<file path="src/rtl/uart_cmd_pkg.sv">
`default_nettype none
// ============================================================================
//  Module      : uart_cmd_pkg
//  Description : Shared opcodes, operand addresses and sequencer state
//                encoding for the UART receive command controller.
//  Revision    : 1.0 - initial release
// ============================================================================
package uart_cmd_pkg;

    // Frame opcodes (first byte of every command frame)
    localparam logic [7:0] CMD_RF_WR   = 8'hAA;
    localparam logic [7:0] CMD_RF_RD   = 8'hBB;
    localparam logic [7:0] CMD_ALU_OP  = 8'hCC;
    localparam logic [7:0] CMD_ALU_NOP = 8'hDD;

    // Register-file slots that hold the ALU operands
    localparam int OPA_ADDR = 0;
    localparam int OPB_ADDR = 1;

    typedef enum logic [3:0] {
        ST_IDLE     = 4'd0,
        ST_WR_ADDR  = 4'd1,
        ST_WR_DATA  = 4'd2,
        ST_RD_ADDR  = 4'd3,
        ST_ALU_A    = 4'd4,
        ST_ALU_B    = 4'd5,
        ST_ALU_FUN  = 4'd6,
        ST_NOP_FUN  = 4'd7,
        ST_RD_WAIT  = 4'd8,
        ST_ALU_WAIT = 4'd9
    } state_e;

    // Collection states are the ones still expecting frame bytes
    function automatic logic is_collect(input state_e s);
        return s inside {ST_WR_ADDR, ST_WR_DATA, ST_RD_ADDR, ST_ALU_A,
                         ST_ALU_B, ST_ALU_FUN, ST_NOP_FUN};
    endfunction

endpackage
`default_nettype wire

</file>
<file path="src/rtl/uart_cmd_timer.sv">
`default_nettype none
// ============================================================================
//  Module      : uart_cmd_timer
//  Description : Inter-byte timeout counter. Counts while enabled, clears on
//                request, and flags expiry on the cycle the count would step
//                onto TIMEOUT-1.
//  Revision    : 1.0 - initial release
// ============================================================================
module uart_cmd_timer #(
    parameter  int TIMEOUT = 50000,
    localparam int CNT_W   = $clog2(TIMEOUT)
) (
    input  logic clk,
    input  logic rst,
    input  logic i_clr,
    input  logic i_en,
    output logic o_expire
);

    logic [CNT_W-1:0] r_count_q;
    logic [CNT_W-1:0] w_count_d;

    // Next count: clear wins over increment; hold when disabled
    always_comb begin
        w_count_d = r_count_q;
        if (i_clr) begin
            w_count_d = '0;
        end else if (i_en) begin
            w_count_d = r_count_q + CNT_W'(1);
        end
    end

    // Count register
    always_ff @(posedge clk or posedge rst) begin
        if (rst) begin
            r_count_q <= '0;
        end else begin
            r_count_q <= w_count_d;
        end
    end

    // Expire when this increment lands on TIMEOUT-1
    assign o_expire = i_en && !i_clr && (r_count_q == CNT_W'(TIMEOUT - 2));

endmodule
`default_nettype wire

</file>
<file path="src/rtl/uart_rx_cmd_ctrl.sv">
`default_nettype none
// ============================================================================
//  Module      : uart_rx_cmd_ctrl
//  Description : Parses command frames from the UART receiver and issues
//                single-cycle register-file write/read and ALU-start strobes.
//                Response-producing commands wait for the TX path to go idle.
//  Revision    : 1.0 - initial release
// ============================================================================
module uart_rx_cmd_ctrl
    import uart_cmd_pkg::*;
#(
    parameter int DATA_WIDTH = 8,
    parameter int ADDR_WIDTH = 4,
    parameter int TIMEOUT    = 50000
) (
    input  logic                  CLK,
    input  logic                  RST,
    input  logic [DATA_WIDTH-1:0] RX_P_DATA,
    input  logic                  RX_D_VLD,
    input  logic                  RX_ERR,
    input  logic                  TX_BUSY,
    output logic                  RF_WR_EN,
    output logic                  RF_RD_EN,
    output logic [ADDR_WIDTH-1:0] RF_ADDR,
    output logic [DATA_WIDTH-1:0] RF_WR_DATA,
    output logic                  ALU_EN,
    output logic [3:0]            ALU_FUN,
    output logic                  CMD_ERR,
    output logic                  BUSY
);

    state_e                r_state_q,      w_state_d;
    logic [ADDR_WIDTH-1:0] r_addr_q,       w_addr_d;       // latched frame address
    logic [3:0]            r_fun_q,        w_fun_d;        // latched ALU function
    logic                  r_wr_en_q,      w_wr_en_d;
    logic                  r_rd_en_q,      w_rd_en_d;
    logic                  r_alu_en_q,     w_alu_en_d;
    logic                  r_cmd_err_q,    w_cmd_err_d;
    logic                  r_busy_q,       w_busy_d;
    logic [ADDR_WIDTH-1:0] r_rf_addr_q,    w_rf_addr_d;
    logic [DATA_WIDTH-1:0] r_rf_wr_data_q, w_rf_wr_data_d;
    logic [3:0]            r_alu_fun_q,    w_alu_fun_d;

    logic w_in_collect;
    logic w_byte_ok;
    logic w_expire;

    assign w_in_collect = is_collect(r_state_q);
    // An error flag in the same cycle drops the byte
    assign w_byte_ok    = RX_D_VLD && !RX_ERR;

    // Timer restarts on every accepted byte and idles outside collection
    uart_cmd_timer #(
        .TIMEOUT (TIMEOUT)
    ) u_timer (
        .clk      (CLK),
        .rst      (RST),
        .i_clr    (w_byte_ok || !w_in_collect),
        .i_en     (w_in_collect),
        .o_expire (w_expire)
    );

    // Next-state and registered-output computation
    always_comb begin
        w_state_d      = r_state_q;
        w_addr_d       = r_addr_q;
        w_fun_d        = r_fun_q;
        w_wr_en_d      = 1'b0;
        w_rd_en_d      = 1'b0;
        w_alu_en_d     = 1'b0;
        w_cmd_err_d    = 1'b0;
        w_rf_addr_d    = r_rf_addr_q;
        w_rf_wr_data_d = r_rf_wr_data_q;
        w_alu_fun_d    = r_alu_fun_q;

        if (w_in_collect && (RX_ERR || w_expire)) begin
            // Abort partial frame on receiver error or inter-byte timeout
            w_cmd_err_d = 1'b1;
            w_state_d   = ST_IDLE;
        end else begin
            case (r_state_q)
                ST_IDLE: begin
                    if (w_byte_ok) begin
                        if (RX_P_DATA == DATA_WIDTH'(CMD_RF_WR))        w_state_d = ST_WR_ADDR;
                        else if (RX_P_DATA == DATA_WIDTH'(CMD_RF_RD))   w_state_d = ST_RD_ADDR;
                        else if (RX_P_DATA == DATA_WIDTH'(CMD_ALU_OP))  w_state_d = ST_ALU_A;
                        else if (RX_P_DATA == DATA_WIDTH'(CMD_ALU_NOP)) w_state_d = ST_NOP_FUN;
                        else                                            w_cmd_err_d = 1'b1;
                    end
                end
                ST_WR_ADDR: begin
                    if (RX_D_VLD) begin
                        w_addr_d  = RX_P_DATA[ADDR_WIDTH-1:0];
                        w_state_d = ST_WR_DATA;
                    end
                end
                ST_WR_DATA: begin
                    if (RX_D_VLD) begin
                        w_wr_en_d      = 1'b1;
                        w_rf_addr_d    = r_addr_q;
                        w_rf_wr_data_d = RX_P_DATA;
                        w_state_d      = ST_IDLE;
                    end
                end
                ST_RD_ADDR: begin
                    if (RX_D_VLD) begin
                        w_addr_d  = RX_P_DATA[ADDR_WIDTH-1:0];
                        w_state_d = ST_RD_WAIT;
                    end
                end
                ST_ALU_A: begin
                    if (RX_D_VLD) begin
                        w_wr_en_d      = 1'b1;
                        w_rf_addr_d    = ADDR_WIDTH'(OPA_ADDR);
                        w_rf_wr_data_d = RX_P_DATA;
                        w_state_d      = ST_ALU_B;
                    end
                end
                ST_ALU_B: begin
                    if (RX_D_VLD) begin
                        w_wr_en_d      = 1'b1;
                        w_rf_addr_d    = ADDR_WIDTH'(OPB_ADDR);
                        w_rf_wr_data_d = RX_P_DATA;
                        w_state_d      = ST_ALU_FUN;
                    end
                end
                ST_ALU_FUN, ST_NOP_FUN: begin
                    if (RX_D_VLD) begin
                        w_fun_d   = RX_P_DATA[3:0];
                        w_state_d = ST_ALU_WAIT;
                    end
                end
                ST_RD_WAIT: begin
                    // Stray byte is rejected but the pending read still issues
                    w_cmd_err_d = RX_D_VLD;
                    if (!TX_BUSY) begin
                        w_rd_en_d   = 1'b1;
                        w_rf_addr_d = r_addr_q;
                        w_state_d   = ST_IDLE;
                    end
                end
                ST_ALU_WAIT: begin
                    w_cmd_err_d = RX_D_VLD;
                    if (!TX_BUSY) begin
                        w_alu_en_d  = 1'b1;
                        w_alu_fun_d = r_fun_q;
                        w_state_d   = ST_IDLE;
                    end
                end
                default: w_state_d = ST_IDLE;
            endcase
        end

        w_busy_d = (w_state_d != ST_IDLE);
    end

    // State and output registers
    always_ff @(posedge CLK or posedge RST) begin
        if (RST) begin
            r_state_q      <= ST_IDLE;
            r_addr_q       <= '0;
            r_fun_q        <= '0;
            r_wr_en_q      <= 1'b0;
            r_rd_en_q      <= 1'b0;
            r_alu_en_q     <= 1'b0;
            r_cmd_err_q    <= 1'b0;
            r_busy_q       <= 1'b0;
            r_rf_addr_q    <= '0;
            r_rf_wr_data_q <= '0;
            r_alu_fun_q    <= '0;
        end else begin
            r_state_q      <= w_state_d;
            r_addr_q       <= w_addr_d;
            r_fun_q        <= w_fun_d;
            r_wr_en_q      <= w_wr_en_d;
            r_rd_en_q      <= w_rd_en_d;
            r_alu_en_q     <= w_alu_en_d;
            r_cmd_err_q    <= w_cmd_err_d;
            r_busy_q       <= w_busy_d;
            r_rf_addr_q    <= w_rf_addr_d;
            r_rf_wr_data_q <= w_rf_wr_data_d;
            r_alu_fun_q    <= w_alu_fun_d;
        end
    end

    assign RF_WR_EN   = r_wr_en_q;
    assign RF_RD_EN   = r_rd_en_q;
    assign ALU_EN     = r_alu_en_q;
    assign CMD_ERR    = r_cmd_err_q;
    assign BUSY       = r_busy_q;
    assign RF_ADDR    = r_rf_addr_q;
    assign RF_WR_DATA = r_rf_wr_data_q;
    assign ALU_FUN    = r_alu_fun_q;

endmodule
`default_nettype wire
</file>
<file path="config.mk">
export PLATFORM = ihp-sg13g2
export DESIGN_NAME = uart_rx_cmd_ctrl
export DESIGN_NICKNAME = d
export VERILOG_FILES = /design/src/rtl/uart_cmd_pkg.sv /design/src/rtl/uart_cmd_timer.sv /design/src/rtl/uart_rx_cmd_ctrl.sv
export SDC_FILE = /design/constraint.sdc
export NUM_CORES = 1
export LEC_CHECK = 0
export ABC_AREA = 1
export BUFFER_PORTS_ARGS = -buffer_cell sg13g2_buf_4
export CAP_MARGIN = 20
export CORE_ASPECT_RATIO = 0.8
export CORE_MARGIN = 20
export CORE_UTILIZATION = 52
export DETAILED_ROUTE_END_ITERATION = 10
export MAX_ROUTING_LAYER = Metal4
export PLACE_DENSITY = 0.81
export SYNTH_ARGS = -nofsm -noshare
export SYNTH_HDL_FRONTEND = slang
export SYNTH_HIERARCHICAL = 1
export SYNTH_SLANG_ARGS = --single-unit
</file>
<file path="constraint.sdc">
create_clock -name CLK -period 1.77 [get_ports CLK]
set_clock_uncertainty 0.15 [all_clocks]
set_input_delay 0.354 -clock CLK [delete_from_list [all_inputs] [get_ports CLK]]
set_output_delay 0.354 -clock CLK [all_outputs]
set_load 0.1 [all_outputs]
</file>
==> results of run 1 <==
## synthesized netlist by cell type
cell,n
buf_4,1
nor3_1,10
nor2b_1,8
nor3_2,6
nand2_1,55
inv_2,2
a21oi_1,5
buf_1,2
nand2_2,5
inv_8,2
a22oi_1,1
nand2b_1,6
nor4_1,8
nor2b_2,2
and3_1,2
nor2_1,31
mux2_1,8
buf_2,1
nor2_2,2
dfrbpq_1,49
nand3b_1,1
a21oi_2,1
inv_1,35
nand4_1,5
nand3_1,10
o21ai_1,20
## cell families after synthesis
kind of cell,count (synthesis)
AO/OA/AOI/OAI,27
buffers and inverters,43
multiplexers,8
flip-flops,49
AND/OR/NAND/NOR,151
## stage by stage
stage	std cells	utilization (%)	worst slack, ns	total power [µW]
after global placement	327	61.57	0.01468	3042
after global routing	347	64.70	-0.03793	3641
final	347	64.70	0.1020	3502
after detailed placement	327	61.57	-0.02483	3061
after CTS	343	63.65	0.07587	3504
after floorplan	278	-	0.008964	2733
## per-layer routing
metal	share of wire, %	vias to the layer above
Metal3	47	29
Metal4	1.9	0
Metal5	0	-
Metal1	-	1071
Metal2	51	917
## critical path, cell delays in order, from the launching register on
cell	delay [ns]
dfrbpq_2	0.22
inv_8	0.04
a21oi_2	0.09
nand2_1	0.09
nor4_2	0.16
nand3_1	0.12
nor4_2	0.11
nor2_1	0.08
nor2b_2	0.10
nor2_2	0.09
nand2_2	0.06
buf_8	0.09
mux2_1	0.16
## flip-flops by register name (all words and copies together), names as in the netlist, 4 cells and up
name               count
r_addr_q               4
r_state_q              4
ALU_FUN                4
RF_ADDR                4
r_fun_q                4
RF_WR_DATA             8
u_timer/r_count_q     16
## worst max-delay path by stage
stage / start / endpoint / slack [ns] / depth (start not counted)
final: r_state_q[1] / RF_WR_DATA[5] / 0.10 / 12
after global routing: r_state_q[0] / r_fun_q[1] / -0.04 / 13
after CTS: r_state_q[1] / BUSY / 0.08 / 13
after detailed placement: RX_ERR / r_fun_q[0] / -0.02 / 11
after global placement: RX_ERR / RF_WR_DATA[0] / 0.01 / 13
after floorplan: RX_ERR / RF_WR_DATA[4] / 0.009 / 12
## power by group through the flow
stage          Sequential [µW]  Combinational [µW]  Clock [µW]
2_1_floorplan             2410                 327           0
3_3_place_gp              1900                1150           0
3_5_place_dp              1900                1160           0
4_1_cts                   1880                1170         457
5_1_grt                   1890                1260         492
6_report                  1880                1180         446
## timing repair
action / in CTS / in global routing
setup endpoints to repair: 0 / 17
setup buffers: 0 / 4
gates resized for setup: 0 / 4
## final cells by class
type,instances,area (µm²),area share [%]
flip-flops and latches,49,2404,45.78
repair buffers,57,700.4,13.34
clock buffers,9,130.6,2.488
clock inverters,7,38.10,0.7256
multi-input cells,186,1735,33.03
inverters,39,243.1,4.630
==> impl_metrics.json, run 1 <==
{
  "crit_arrival_ns": 1.63,
  "gr-usage-metal4_pct": 0,
  "p_per_area_nw_per_um2": 666.9,
  "post-route-period-util_pct": 94.24,
  "hold_depth": 2,
  "synthXorXnorAreaFrac_pct": 0,
  "cts_tree": "built",
  "finalMaxSlewViolations": 0,
  "rows": 21,
  "post-route-min-period_ns": 1.668,
  "grt_usage_pct": 8.925,
  "routed-via-count": 2017,
  "synth_comb_area_leader": "simple AND/OR/NAND/NOR gates",
  "avgRoutedWirePerCell_um": 22.40,
  "yosysTopAreaCellShare_pct": 54.69,
  "relSlewSlack_pct": 89.77,
  "drv_fanout": 0,
  "cts_hold_buf": 0,
  "synth_compound_area_share_pct": 5.745,
  "final_antenna_net_count": 0,
  "grt_max_degree": 9,
  "final_common_cell": "nand2_1",
  "power_leakage_uw": 0.2089,
  "metal4WireLength_um": 144,
  "status": "finished clean",
  "gr-total-overflow": 0,
  "cts.sinks": 49,
  "synth_cell_types": 26,
  "p_sw_uw": 1154,
  "max_freq_mhz": 599.5,
  "start_util_pct": 54.08,
  "r2r_end": "RF_WR_DATA[5]",
  "antenna_cells": 0,
  "min_to": "RF_RD_EN",
  "busiest_layer": "Metal2",
  "dpl_cell_area_um2": 4997,
  "path_max_fanout": 5,
  "clock_path_buffers": 2,
  "antenna_found_initial": 0,
  "drtIter0Drc": 67,
  "whs_ns": 0.1179,
  "seqPwrFrac_pct": 53.7,
  "fin_nets": 355,
  "ys_ff_latch": 49,
  "viasPerCell": 5.813,
  "netlist_instances": 278,
  "wl_metal2_um": 3989,
  "vdd_drop_max_uv": 6867,
  "tns_ns": 0,
  "core-area_um2": 8116,
  "rrSetupSlack_ns": 0.10,
  "insertion_delay_ns": 0.23,
  "cap_violations": 0,
  "hold_viol": 0,
  "switching_share_pct": 32.95,
  "reg2reg_depth": 12,
  "rr_startpoint": "r_state_q[1]",
  "wl_metal3_um": 3638,
  "cp-start-kind": "register",
  "metal2_usage_pct": 15.46,
  "die-area_um2": 17440,
  "drt-total-wl_um": 7772,
  "end_kind": "register",
  "firstDrtPassIters": 6,
  "die_y_um": 122.2,
  "hpwl_um": 6097,
  "syn_area_per_cell_um2": 15.79,
  "setup-violations-final": 0,
  "intPower_uw": 2348,
  "htree_levels": 3,
  "io_buffers": 33,
  "grt_pass1_vias": 2076,
  "synth_top_cell_by_area": "dfrbpq_1",
  "die_w_um": 142.7,
  "synth_nets": 291,
  "root_buffer": "buf_4",
  "synthMuxAreaShare_pct": 3.307,
  "syn_area_um2": 4389,
  "worst_pin_slew_ns": 0.2564,
  "fin_area_um2": 5251,
  "drive_gt1_share_pct": 20.75,
  "grt_pass1_wl_um": 12410,
  "drc": 0,
  "tap_cells": 0,
  "pin_count": 34,
  "cp.required_ns": 1.74,
  "min_from": "TX_BUSY",
  "ys_seq_area_share_pct": 54.69,
  "holdCritPathClass": "input port to register",
  "grt_util_metal3_pct": 10.71,
  "synthSimpleGateAreaFrac_pct": 29.89,
  "nFillCells": 401,
  "path_class": "register to register",
  "synth_area_leaders": "dfrbpq_1, nand2_1, nor2_1",
  "final_cell_mix": "nand2_1, dfrbpq_1, buf_4",
  "cts-buffers-inserted": 9,
  "synthToLayoutAreaGrowth_pct": 19.64,
  "yosysWarnings": 4,
  "clk_pin_slew_ns": 0.05,
  "power_frac_comb_pct": 33.6,
  "gp_congestion": 0.5888,
  "clkPwrFrac_pct": 12.7
}
No activity file was read; power rests on OpenSTA's default activity.
==> run 2, diff against run 1 <==
--- a/config.mk
+++ b/config.mk
@@ -10,10 +10,10 @@
 export CAP_MARGIN = 20
 export CORE_ASPECT_RATIO = 0.8
 export CORE_MARGIN = 20
-export CORE_UTILIZATION = 52
+export CORE_UTILIZATION = 57
 export DETAILED_ROUTE_END_ITERATION = 10
 export MAX_ROUTING_LAYER = Metal4
-export PLACE_DENSITY = 0.81
+export PLACE_DENSITY = 0.84
 export SYNTH_ARGS = -nofsm -noshare
 export SYNTH_HDL_FRONTEND = slang
 export SYNTH_HIERARCHICAL = 1
==> constraint.sdc (replaced) <==
create_clock -name CLK -period 1.7 [get_ports CLK]
set_clock_uncertainty 0.15 [all_clocks]
set_input_delay 0.34 -clock CLK [delete_from_list [all_inputs] [get_ports CLK]]
set_output_delay 0.34 -clock CLK [all_outputs]
set_load 0.1 [all_outputs]
==> impl_metrics.json, run 2 (same netlist as run 1, synthesis figures left out) <==
{
  "core-area_um2": 7403,
  "switching_share_pct": 32.93,
  "root_buffer": "buf_4",
  "start_util_pct": 59.29,
  "cp-start-kind": "register",
  "drv_fanout": 0,
  "cp.required_ns": 1.67,
  "grt_pass1_vias": 2111,
  "largest_reg_flops": 16,
  "final_common_cell": "nand2_1",
  "cts.sinks": 49,
  "regMostFlops": "u_timer/r_count_q",
  "seqPwrFrac_pct": 53.9,
  "hold_viol": 0,
  "fin_nets": 358,
  "io_buffers": 33,
  "pin_count": 34,
  "grt_pass1_wl_um": 12630,
  "intPower_uw": 2445,
  "drive_gt1_share_pct": 21.71,
  "worst_pin_slew_ns": 0.2491,
  "antenna_found_initial": 0,
  "viasPerCell": 5.757,
  "relSlewSlack_pct": 90.07,
  "setup-violations-final": 0,
  "cts-buffers-inserted": 9,
  "antenna_cells": 0,
  "routed-via-count": 2015,
  "drtIter0Drc": 69,
  "die-area_um2": 16360,
  "drt-total-wl_um": 7691,
  "nFillCells": 344,
  "holdCritPathClass": "input port to register",
  "status": "finished clean",
  "rows": 20,
  "tap_cells": 0,
  "cap_violations": 0,
  "finalMaxSlewViolations": 0,
  "insertion_delay_ns": 0.23,
  "gr-total-overflow": 0,
  "reg2reg_depth": 14,
  "drc": 0,
  "clk_pin_slew_ns": 0.05,
  "cts_tree": "built",
  "grt_max_degree": 9,
  "avgRoutedWirePerCell_um": 21.97,
  "path_class": "register to register",
  "final_antenna_net_count": 0,
  "end_kind": "register",
  "firstDrtPassIters": 4,
  "fin_area_um2": 5267,
  "power_frac_comb_pct": 33.7,
  "power_leakage_uw": 0.1651,
  "final_core_util_pct": 71.15,
  "dpl_cell_area_um2": 5053,
  "synthToLayoutAreaGrowth_pct": 20.01,
  "p_sw_uw": 1200,
  "max_freq_mhz": 622.4,
  "hold_depth": 2,
  "post-route-min-period_ns": 1.607,
  "vdd_drop_max_uv": 5469,
  "clock_path_buffers": 2,
  "post-route-period-util_pct": 94.52,
  "htree_levels": 3,
  "crit_arrival_ns": 1.57,
  "die_w_um": 138.1,
  "grt_usage_pct": 9.413,
  "p_per_area_nw_per_um2": 692.0,
  "path_max_fanout": 5,
  "gp_congestion": 0.5940,
  "hpwl_um": 6028,
  "final_cell_mix": "nand2_1, dfrbpq_1, buf_4",
  "clkPwrFrac_pct": 12.4,
  "die_y_um": 118.5
}
## run 2: final cells by class
| cell class | instances | area (µm²) | share of cell area (%) |
|---|---|---|---|
| clock buffers | 9 | 130.6 | 2.480 |
| clock inverters | 7 | 38.10 | 0.7234 |
| multi-input cells | 186 | 1753 | 33.28 |
| flip-flops and latches | 49 | 2406 | 45.68 |
| inverters | 39 | 243.1 | 4.616 |
| repair buffers | 60 | 696.7 | 13.23 |
## run 2: worst max-delay path: stages, from the launching register on
cell	delay [ns]
dfrbpq_2	0.23
inv_8	0.04
a21oi_2	0.09
nand2_2	0.07
nor4_2	0.10
nand3_1	0.11
nor4_2	0.12
nor2_2	0.06
nor2b_2	0.11
nor2_2	0.10
buf_1	0.08
nand2_1	0.04
nand2_1	0.07
nor2_1	0.07
nand2_1	0.06
## run 2: repair_timing
action                                  CTS  global route
hold buffers                              0             0
endpoints found under the setup margin    0            23
setup buffers                             0             2
gates resized for setup                   0             6
## run 2: worst paths after layout
check	from	endpoint	slack (ns)
setup / recovery	r_state_q[1]	BUSY	0.09
hold / removal	TX_BUSY	RF_RD_EN	0.12
setup reg to reg	r_state_q[1]	BUSY	0.09
hold reg to reg	r_fun_q[0]	r_fun_q[0]	0.15
max in group asynchronous	RST	RF_WR_DATA[7]	0.73
min in group asynchronous	RST	u_timer/r_count_q[12]	0.22
## run 2: routing by layer
layer / vias to the layer above / routed length, µm / global-route usage (%)
Metal5: - / 0 / -
Metal4: 0 / 170 / 0
Metal3: 43 / 3554 / 11.22
Metal2: 897 / 3966 / 16.37
Metal1: 1075 / - / -
## run 2: power groups by stage
stage / Combinational (µW) / Sequential (µW) / Clock [µW]
6_report: 1230 / 1960 / 452
5_1_grt: 1300 / 1970 / 510
4_1_cts: 1230 / 1960 / 467
3_5_place_dp: 1220 / 1980 / 0
3_3_place_gp: 1200 / 1980 / 0
2_1_floorplan: 358 / 2510 / 0
## run 2: stage by stage
step / TNS [ns] / cells / hold slack, ns / setup WS, ns / total power, µW
after floorplan: -0.01422 / 278 / 0.1180 / -0.01422 / 2864
after global placement: -0.004425 / 332 / 0.1293 / -0.004425 / 3181
after detailed placement: -0.9329 / 332 / 0.1331 / -0.08375 / 3205
after CTS: 0 / 348 / 0.1081 / 0.03421 / 3656
after global routing: -0.04831 / 350 / 0.09450 / -0.01472 / 3785
final: 0 / 350 / 0.1191 / 0.09321 / 3645
==> run 3, diff against run 2 <==
--- a/config.mk
+++ b/config.mk
@@ -13,7 +13,7 @@
 export CORE_UTILIZATION = 57
 export DETAILED_ROUTE_END_ITERATION = 10
 export MAX_ROUTING_LAYER = Metal4
-export PLACE_DENSITY = 0.84
+export PLACE_DENSITY_LB_ADDON = 0.1
 export SYNTH_ARGS = -nofsm -noshare
 export SYNTH_HDL_FRONTEND = slang
 export SYNTH_HIERARCHICAL = 1
==> impl_metrics.json, run 3 (same netlist as run 1, synthesis figures left out) <==
{
  "status": "finished clean",
  "seq_area_um2": 2404,
  "core-area_um2": 7403,
  "whs_ns": 0.1110,
  "clk_pin_slew_ns": 0.05,
  "holdCritPathClass": "input port to register",
  "metal4WireLength_um": 60,
  "drv_fanout": 0,
  "p_per_area_nw_per_um2": 694.7,
  "gr-total-overflow": 0,
  "pin_count": 34,
  "antenna_cells": 0,
  "end_kind": "register",
  "final_common_cell": "nand2_1",
  "grt_pass1_wl_um": 12240,
  "fin_area_um2": 5251,
  "post-route-period-util_pct": 93.41,
  "synthToLayoutAreaGrowth_pct": 19.64,
  "cp.required_ns": 1.67,
  "gp_congestion": 0.6051,
  "finalMaxSlewViolations": 0,
  "regMostFlops": "u_timer/r_count_q",
  "wl_metal2_um": 3760,
  "io_buffers": 33,
  "path_class": "register to register",
  "drtIter0Drc": 55,
  "die_y_um": 118.5,
  "grt_pass1_vias": 2065,
  "crit_arrival_ns": 1.56,
  "hpwl_um": 5896,
  "die_w_um": 138.1,
  "final_cell_mix": "nand2_1, dfrbpq_1, inv_1, buf_4, nor2_1",
  "viasPerCell": 5.634,
  "final_core_util_pct": 70.93,
  "firstDrtPassIters": 4,
  "cts-buffers-inserted": 9,
  "grt_usage_pct": 9.362,
  "drt-total-wl_um": 7488,
  "dpl_cell_area_um2": 5042,
  "avgRoutedWirePerCell_um": 21.39,
  "drc": 0,
  "routed-via-count": 1972,
  "setup-violations-final": 0,
  "drive_gt1_share_pct": 20.57,
  "nFillCells": 375,
  "insertion_delay_ns": 0.24,
  "cts_tree": "built",
  "largest_reg_flops": 16,
  "grt_max_degree": 9,
  "relSlewSlack_pct": 90.82,
  "max_freq_mhz": 629.8,
  "die-area_um2": 16360,
  "cts.sinks": 49,
  "top_layer": "Metal4",
  "cp-start-kind": "register",
  "wl_metal3_um": 3667,
  "start_util_pct": 59.29,
  "antenna_found_initial": 0,
  "worst_pin_slew_ns": 0.2301,
  "fin_nets": 358,
  "hold_viol": 0,
  "clock_path_buffers": 2,
  "post-route-min-period_ns": 1.588,
  "path_max_fanout": 5,
  "rows": 20,
  "root_buffer": "buf_4",
  "multi_input_area_um2": 1742,
  "final_antenna_net_count": 0,
  "vdd_drop_max_uv": 5676,
  "tap_cells": 0,
  "power_leakage_uw": 0.1584,
  "cap_violations": 0,
  "htree_levels": 3,
  "p_total_uw": 3648
}
-- run 3: path summary, 6_finish.rpt --
kind | startpoint | endpoint | slack (ns) | depth (start not counted)
setup / recovery | r_state_q[1] | BUSY | 0.11 | 14
hold / removal | TX_BUSY | RF_RD_EN | 0.11 | 2
setup reg to reg | r_state_q[1] | BUSY | 0.11 | 14
hold reg to reg | r_fun_q[0] | r_fun_q[0] | 0.14 | 2
max in group asynchronous | RST | RF_RD_EN | 0.80 | 3
min in group asynchronous | RST | u_timer/r_count_q[0] | 0.26 | 2
-- run 3: what timing repair did --
item	4_1_cts	5_1_grt
hold buffers	0	0
hold endpoints to repair	0	0
endpoints found under the setup margin	0	24
gates resized for setup	0	3
setup buffers	0	1
-- run 3: area by class of cell --
class / instances / area share, %
sequential: 49 / 45.78
inverter: 39 / 4.596
multi-input combinational: 186 / 33.17
clock inverter: 7 / 0.7256
timing repair buffer: 60 / 13.23
clock buffer: 9 / 2.488
-- run 3: worst max-delay path, cell delays in order, from the launching register on --
cell and delay [ns]:
dfrbpq_2 0.22, inv_8 0.04, a21oi_2 0.08, nand2_2 0.07
nor4_2 0.10, nand3_1 0.11, nor4_2 0.14, nor2_2 0.08
nor2b_2 0.09, nor2_2 0.08, buf_1 0.08, nand2_1 0.04
nand2_1 0.07, nor2_1 0.07, nand2_1 0.05
-- run 3: where the power goes --
| group | total [µW] | internal, µW | switching (µW) |
|---|---|---|---|
| sequential | 1960 | 1880 | 84.8 |
| clock | 472 | 207 | 265 |
| combinational | 1220 | 358 | 857 |
| total | 3650 | 2440 | 1210 |
-- run 3: per-layer routing --
layer / up-vias / track usage (%)
Metal3: 21 / 11.65
Metal5: - / -
Metal4: 0 / 0
Metal1: 1079 / -
Metal2: 872 / 15.62
-- run 3: per-stage QoR --
stage                     setup WS [ns]  setup TNS [ns]  instances
after global routing          -0.009955       -0.009955        350
after detailed placement       -0.09959          -1.049        333
after floorplan                -0.01422        -0.01422        278
after global placement         -0.01861        -0.01861        333
final                            0.1121               0        350
after CTS                       0.02539               0        349
